$ cat config.mk
export PLATFORM = asap7
export DESIGN_NAME = mips_muldiv_flat
export DESIGN_NICKNAME = d
export VERILOG_FILES = /design/src/rtl/mips_muldiv_if.sv /design/src/rtl/mips_muldiv.sv /design/src/flat_wrapper.sv
export SDC_FILE = /design/constraint.sdc
export NUM_CORES = 1
export LEC_CHECK = 0
export BUFFER_PORTS_ARGS = -buffer_cell BUFx4_ASAP7_75t_R
export CORE_MARGIN = 2.5
export CORE_UTILIZATION = 25
export CORNER = TC
export CTS_BUF_LIST = BUFx8_ASAP7_75t_R
export DETAILED_ROUTE_END_ITERATION = 10
export GPL_ROUTABILITY_DRIVEN = 1
export PLACE_DENSITY = 0.48
export RECOVER_POWER = 50
export SYNTH_ARGS = -nofsm -noshare
export SYNTH_HDL_FRONTEND = slang
export SYNTH_SLANG_ARGS = --single-unit
$ cat constraint.sdc
# times in ps, capacitances in fF
create_clock -name clk -period 870 [get_ports clk]
set_input_delay 174 -clock clk [delete_from_list [all_inputs] [get_ports clk]]
set_output_delay 174 -clock clk [all_outputs]
set_load 2 [all_outputs]
$ cat src/rtl/mips_muldiv_if.sv
// mips_muldiv_if: request/response bundle between the execute stage and the
// iterative multiply/divide unit.
//   start, funct, a, b : request from the datapath (master drives)
//   busy, done, dz, err: handshake/status back from the unit (slave drives)
//   hi, lo             : architectural HI/LO registers, read by mfhi/mflo
interface mips_muldiv_if #(
    parameter int unsigned WIDTH = 32
);
    logic             start;
    logic [5:0]       funct;
    logic [WIDTH-1:0] a;
    logic [WIDTH-1:0] b;
    logic             busy;
    logic             done;
    logic             dz;
    logic             err;
    logic [WIDTH-1:0] hi;
    logic [WIDTH-1:0] lo;

    modport master (
        output start, funct, a, b,
        input  busy, done, dz, err, hi, lo
    );

    modport slave (
        input  start, funct, a, b,
        output busy, done, dz, err, hi, lo
    );
endinterface

$ cat src/rtl/mips_muldiv.sv
// mips_muldiv: iterative radix-2 multiply/divide unit owning HI/LO.
// Handles mult, multu, div, divu (WIDTH+1 edges after the start edge)
// and mthi/mtlo (single edge, no busy/done).
// Ports:
//   clk   : rising-edge clock
//   reset : asynchronous, active-high; clears all state
//   bus   : mips_muldiv_if.slave
//           start/funct/a/b in; busy/done/dz/err/hi/lo out
module mips_muldiv #(
    parameter int unsigned WIDTH = 32
) (
    input  logic          clk,
    input  logic          reset,
    mips_muldiv_if.slave  bus
);
    localparam int unsigned CNT_W = $clog2(WIDTH);
    localparam logic [CNT_W-1:0] LAST = CNT_W'(WIDTH - 1);

    localparam logic [5:0] F_MTHI  = 6'h11;
    localparam logic [5:0] F_MTLO  = 6'h13;
    localparam logic [5:0] F_MULT  = 6'h18;
    localparam logic [5:0] F_MULTU = 6'h19;
    localparam logic [5:0] F_DIV   = 6'h1A;
    localparam logic [5:0] F_DIVU  = 6'h1B;

    typedef enum logic [1:0] {S_IDLE, S_RUN, S_FIX} state_t;

    state_t           state;
    logic [CNT_W-1:0] count;
    logic             op_div;
    logic             neg_lo;   // product sign (mult) / quotient sign (div)
    logic             neg_hi;   // remainder sign (div)
    logic             b_zero;
    logic [WIDTH-1:0] a_orig;
    logic [WIDTH-1:0] opnd;     // multiplicand or divisor magnitude
    logic [WIDTH-1:0] acc_hi;   // product upper half / partial remainder
    logic [WIDTH-1:0] acc_lo;   // multiplier shifting out / quotient shifting in

    // Request decode
    logic             is_mul, is_div, is_signed;
    logic [WIDTH-1:0] a_abs, b_abs;

    always_comb begin
        is_mul    = (bus.funct == F_MULT) || (bus.funct == F_MULTU);
        is_div    = (bus.funct == F_DIV)  || (bus.funct == F_DIVU);
        is_signed = (bus.funct == F_MULT) || (bus.funct == F_DIV);
        a_abs     = (is_signed && bus.a[WIDTH-1]) ? (~bus.a + WIDTH'(1)) : bus.a;
        b_abs     = (is_signed && bus.b[WIDTH-1]) ? (~bus.b + WIDTH'(1)) : bus.b;
    end

    // One radix-2 step of each algorithm
    logic [WIDTH:0]     mul_sum;
    logic [WIDTH:0]     div_trial;
    logic               div_ge;
    logic [WIDTH-1:0]   div_diff;
    logic [2*WIDTH-1:0] prod;
    logic [2*WIDTH-1:0] prod_fix;
    logic [WIDTH-1:0]   quo_fix, rem_fix;

    always_comb begin
        mul_sum   = {1'b0, acc_hi} + (acc_lo[0] ? {1'b0, opnd} : '0);
        div_trial = {acc_hi, acc_lo[WIDTH-1]};
        div_ge    = div_trial >= {1'b0, opnd};
        // Remainder stays below the divisor, so the low WIDTH bits suffice.
        div_diff  = div_trial[WIDTH-1:0] - opnd;
        prod      = {acc_hi, acc_lo};
        prod_fix  = neg_lo ? (~prod + (2*WIDTH)'(1)) : prod;
        quo_fix   = neg_lo ? (~acc_lo + WIDTH'(1)) : acc_lo;
        rem_fix   = neg_hi ? (~acc_hi + WIDTH'(1)) : acc_hi;
    end

    always_ff @(posedge clk or posedge reset) begin
        if (reset) begin
            state    <= S_IDLE;
            count    <= '0;
            op_div   <= 1'b0;
            neg_lo   <= 1'b0;
            neg_hi   <= 1'b0;
            b_zero   <= 1'b0;
            a_orig   <= '0;
            opnd     <= '0;
            acc_hi   <= '0;
            acc_lo   <= '0;
            bus.busy <= 1'b0;
            bus.done <= 1'b0;
            bus.dz   <= 1'b0;
            bus.err  <= 1'b0;
            bus.hi   <= '0;
            bus.lo   <= '0;
        end else begin
            bus.done <= 1'b0;
            bus.dz   <= 1'b0;
            bus.err  <= 1'b0;
            case (state)
                S_IDLE: begin
                    if (bus.start) begin
                        if (is_mul || is_div) begin
                            state    <= S_RUN;
                            bus.busy <= 1'b1;
                            count    <= '0;
                            op_div   <= is_div;
                            neg_lo   <= is_signed && (bus.a[WIDTH-1] ^ bus.b[WIDTH-1]);
                            neg_hi   <= is_signed && bus.a[WIDTH-1];
                            b_zero   <= (bus.b == '0);
                            a_orig   <= bus.a;
                            acc_hi   <= '0;
                            if (is_mul) begin
                                opnd   <= a_abs;
                                acc_lo <= b_abs;
                            end else begin
                                opnd   <= b_abs;
                                acc_lo <= a_abs;
                            end
                        end else if (bus.funct == F_MTHI) begin
                            bus.hi <= bus.a;
                        end else if (bus.funct == F_MTLO) begin
                            bus.lo <= bus.a;
                        end else begin
                            bus.err <= 1'b1;
                        end
                    end
                end
                S_RUN: begin
                    if (op_div) begin
                        acc_hi <= div_ge ? div_diff : div_trial[WIDTH-1:0];
                        acc_lo <= {acc_lo[WIDTH-2:0], div_ge};
                    end else begin
                        acc_hi <= mul_sum[WIDTH:1];
                        acc_lo <= {mul_sum[0], acc_lo[WIDTH-1:1]};
                    end
                    count <= count + CNT_W'(1);
                    if (count == LAST) begin
                        state <= S_FIX;
                    end
                end
                S_FIX: begin
                    if (op_div) begin
                        if (b_zero) begin
                            bus.lo <= '1;
                            bus.hi <= a_orig;
                            bus.dz <= 1'b1;
                        end else begin
                            bus.lo <= quo_fix;
                            bus.hi <= rem_fix;
                        end
                    end else begin
                        {bus.hi, bus.lo} <= prod_fix;
                    end
                    bus.done <= 1'b1;
                    bus.busy <= 1'b0;
                    state    <= S_IDLE;
                end
                default: begin
                    state    <= S_IDLE;
                    bus.busy <= 1'b0;
                end
            endcase
        end
    end
endmodule

$ cat src/flat_wrapper.sv
// flat-port wrapper written by rule: the top's interface ports become plain ports
module mips_muldiv_flat 
#(
    parameter int unsigned WIDTH = 32
)
  (clk, reset, bus_start, bus_funct, bus_a, bus_b, bus_busy, bus_done, bus_dz, bus_err, bus_hi, bus_lo);
  mips_muldiv_if #(.WIDTH(WIDTH)) bus_i ();
  input  logic clk;
  input  logic reset;
  input wire logic [$bits(bus_i.start)-1:0] bus_start;
  input wire logic [$bits(bus_i.funct)-1:0] bus_funct;
  input wire logic [$bits(bus_i.a)-1:0] bus_a;
  input wire logic [$bits(bus_i.b)-1:0] bus_b;
  output wire logic [$bits(bus_i.busy)-1:0] bus_busy;
  output wire logic [$bits(bus_i.done)-1:0] bus_done;
  output wire logic [$bits(bus_i.dz)-1:0] bus_dz;
  output wire logic [$bits(bus_i.err)-1:0] bus_err;
  output wire logic [$bits(bus_i.hi)-1:0] bus_hi;
  output wire logic [$bits(bus_i.lo)-1:0] bus_lo;
  assign bus_i.start = bus_start;
  assign bus_i.funct = bus_funct;
  assign bus_i.a = bus_a;
  assign bus_i.b = bus_b;
  assign bus_busy = bus_i.busy;
  assign bus_done = bus_i.done;
  assign bus_dz = bus_i.dz;
  assign bus_err = bus_i.err;
  assign bus_hi = bus_i.hi;
  assign bus_lo = bus_i.lo;
  mips_muldiv #(.WIDTH(WIDTH)) u_core (.clk(clk), .reset(reset), .bus(bus_i));
endmodule
==> results.md <==
* Post-Syn Area at just over 300 um^2
* Worst-path fanout max at 64
* Startpoint Class: flop
* Inst Count DP at 3006
* Hold crit path type: flop to flop
* Antenna-violating nets left at 0
* DIE WIDTH at 40.3 um
* Core area at between 1000 and 1500 um^2
* Final min period at 622 ps
* Worst-path clk slew at 15 ps
* Average size of a mapped cell at ~0.12 um^2
* Grt ovf at 0
* Compound-Gate Fraction of Synth Area at 29.1%
* Post-CTS setup repair buffer count at 0
* Hold Crit Depth at 1
* Final Non-Filler Cells at 3059
* Post-synthesis adder-cell area fraction at 1.90%
* Main synth FF type: DFFASRHQNx1
* Fillers at 5831
* Vias at 25600
* # nets final at around 2800
* Final Util at between 20% and 30%
* Setup crit end: u_core.acc_hi[30]$_DFFE_PP0P_
* Top cell type's share of synthesized area at between 20% and 30%
* CTS buffer count at 30
* DRT Wirelength at ~11000 um
* R2R Path Start: u_core.acc_lo[0]$_DFFE_PP0P_
* Asr flop ratio synth at 100%
* Critical path buffers and inverters at 2
* Least-Margin Pin Slew at 591 ps
* Clock skew at 5.61 ps
* CP cell instances: BUFx3, BUFx10, NOR2x1, XNOR2x2, AO32x1, OA211x2, AO21x1, AND4x1, OR3x1, AO21x1, AO32x1, XOR2x2, AO221x1
* Footprint of the multi-input gates at between 200 and 250 um^2
* Sequential Area at 78.5 um^2
* CP top delay family: compound AO/OA/AOI/OAI gates
* Synth top area cells: DFFASRHQNx1 25%, XNOR2x2 13%, AO21x1 8.6%
* Worst setup EP type: flop
* Clock Tree Root: BUFx8
* CTS tree: done
* Post-cts resize count at 0
* CP required at 939 ps
* Avg WL per Cell at 3.58 um
* H-tree depth at 1
* Crit path DAT at 691 ps
* Io pins at ~140
* Final worst-path cycle share at slightly above 70%
* Max Cap Viol at 1
* Worst-case clock buffer depth at 3
* Worst Hold Margin at 57.0 ps
* Die Y at between 40 and 50 um
* Cell taking the most area after synthesis: DFFASRHQNx1
* Critical path's largest stage delay at 77 ps
* Sequential share of the synthesized area at 25.2%
* Share of cells above drive strength 1 at 40.0%
* DP Area at 333 um^2
* Most common cell in the netlist: AO21x1
* First-pass GRT wire length at roughly 15000 um
* Gp weighted congestion at 0.586
* Synthesis-to-layout area growth at 9.28%
* Synth warn at 1
* Fmax achieved at 1.61 GHz
* Pre-CTS setup slack at 195 ps
* Most instantiated cells after synthesis: 306 x AO21x1, 256 x XNOR2x2, 207 x DFFASRHQNx1, 198 x BUFx2, 196 x INVx1
* Pre-antenna DRT Iters at 4
* Leakage Power at 269 nW
* Simple-Gate Fraction of Synth Area at 20.5%
* Slew Viols, Final at 212
* Fin. Hold Viols at 0
* RSZ-0062 raised after global routing: false
* Total power draw at roughly 2.5 mW
* Antenna fix cells at 0
* Worst VDD drop at 2.00 mV
* R2r endpoint: u_core.acc_hi[30]$_DFFE_PP0P_
* Flop2flop setup slack at around 250 ps
* IO buf count at 140
* Global Route Usage Sum at 7.75%
* Yosys reg bits at slightly above 200
* Vias in the first global route at 21200
* Via density per instance at between 8 and 9
* Initial DRC count at 655
* CP max-delay cell: DFFASRHQNx1
* DP HPWL at 8410 um
* Initial Utilization at 25.4%
* Worst path depth at 13
* Design Area, Final at 340 um^2
* Hold bufs inserted after CTS at 0
* Power Dens Cells at 7380 nW/um^2
* Gate Count Post-Synth at between 2000 and 2500
* Remaining DRCs at 0
* CP Class: flop to flop
* Failing checks: capacitance limit, slew limit
* Critical Path Start: u_core.acc_lo[0]$_DFFE_PP0P_
* Rows at 129
* XOR/XNOR Fraction of Synth Area at 15.8%
* Later-pin clock latency in the skew report at 90 ps
* Synth unique cells at 40
* Clock sinks at 207
* Outcome: finished, violations left
* Worst reg-to-reg path cell count at 13
* Largest net degree at the start of global routing at 83
* Final setup vio count at 0
* Setup ws final at 248 ps
* Sum Neg Setup Slack at 0 ps
* Die Area at approximately 1600 um^2
* Largest family of logic cells by synthesized area: compound AO/OA/AOI/OAI gates
* Normalized max-slew margin at -84.6%
[registers in the layout (all words and copies together) (netlist names)]
| signal | cells |
|---|---|
| u_core.bus.err | 1 |
| u_core.count | 5 |
| u_core.bus.hi | 32 |
| u_core.op_div | 1 |
| u_core.neg_lo | 1 |
| u_core.bus.done | 1 |
| u_core.bus.lo | 32 |
| u_core.acc_hi | 32 |
| u_core.opnd | 32 |
| u_core.neg_hi | 1 |
| u_core.a_orig | 32 |
| u_core.acc_lo | 32 |
| u_core.bus.busy | 1 |
| u_core.bus.dz | 1 |
| u_core.b_zero | 1 |
| u_core.state | 2 |
[worst min-delay path by stage]
stage | from | to | slack, ps
floorplan | u_core.a_orig[4]$_DFFE_PP0P_ | u_core.a_orig[4]$_DFFE_PP0P_ | 55
global placement | u_core.a_orig[4]$_DFFE_PP0P_ | u_core.a_orig[4]$_DFFE_PP0P_ | 56
detailed placement | u_core.a_orig[29]$_DFFE_PP0P_ | u_core.a_orig[29]$_DFFE_PP0P_ | 57
CTS | u_core.a_orig[4]$_DFFE_PP0P_ | u_core.a_orig[4]$_DFFE_PP0P_ | 57
global route | u_core.a_orig[21]$_DFFE_PP0P_ | u_core.a_orig[21]$_DFFE_PP0P_ | 58
finish | u_core.a_orig[4]$_DFFE_PP0P_ | u_core.a_orig[4]$_DFFE_PP0P_ | 57
[worst register-to-register path, stage delays in order (launching register included)]
cell and delay, ps:
DFFASRHQNx1 77, BUFx3 47, BUFx10 46, NOR2x1 70, XNOR2x2 43, AO32x1 39
OA211x2 43, AO21x1 33, AND4x1 24, OR3x1 45, AO21x1 39, AO32x1 37
XOR2x2 34, AO221x1 24
[cells in the final DEF (no fill, tap or decap), drive strengths merged, types with 8 or more instances in the layout]
master,count
TIEHI,207
OR2,64
AO221,21
NOR2,93
AOI21,82
OA21,132
OAI21,41
OA211,134
INV,213
XOR2,49
XNOR2,258
AND2,170
BUF,213
AO211,8
AO32,59
MAJ,42
NAND2,143
DFFASRHQN,207
AND4,42
AO22,14
OR3,67
AO21,306
AND3,95
OR4,13
[area by class of cell]
class | count | share of cell area (%)
clock inverters | 17 | 0.279
tie cells | 207 | 2.66
flip-flops and latches | 207 | 23.1
well taps | 323 | 2.77
repair buffers | 177 | 5.21
clock buffers | 36 | 1.85
multi-input cells | 1896 | 61.6
inverters | 196 | 2.53
[report_power, final]
group          leakage, nW  total [mW]  internal, mW  switching, mW
clock                 9.39       0.264         0.144          0.120
sequential            37.1       0.591         0.390          0.201
combinational          223        1.65         0.901          0.752
[cells by family after synthesis]
family,after synthesis
fa+ha+maj,44
buf+inv,395
other cells,1
xor+xnor,307
simple gates,709
compound gates,836
flops,207
[per-layer routing]
metal / GRT usage (%) / routed length [um] / vias up
M3: 14.6 / 4960 / 1432
M2: 19.5 / 4680 / 15100
M5: 0.957 / 201 / 4
M6: 0 / 8 / 0
M7: 0 / 0 / -
M1: - / - / 8914
M4: 2.59 / 1110 / 144
Note: power is estimated with default switching activity, not from simulation.
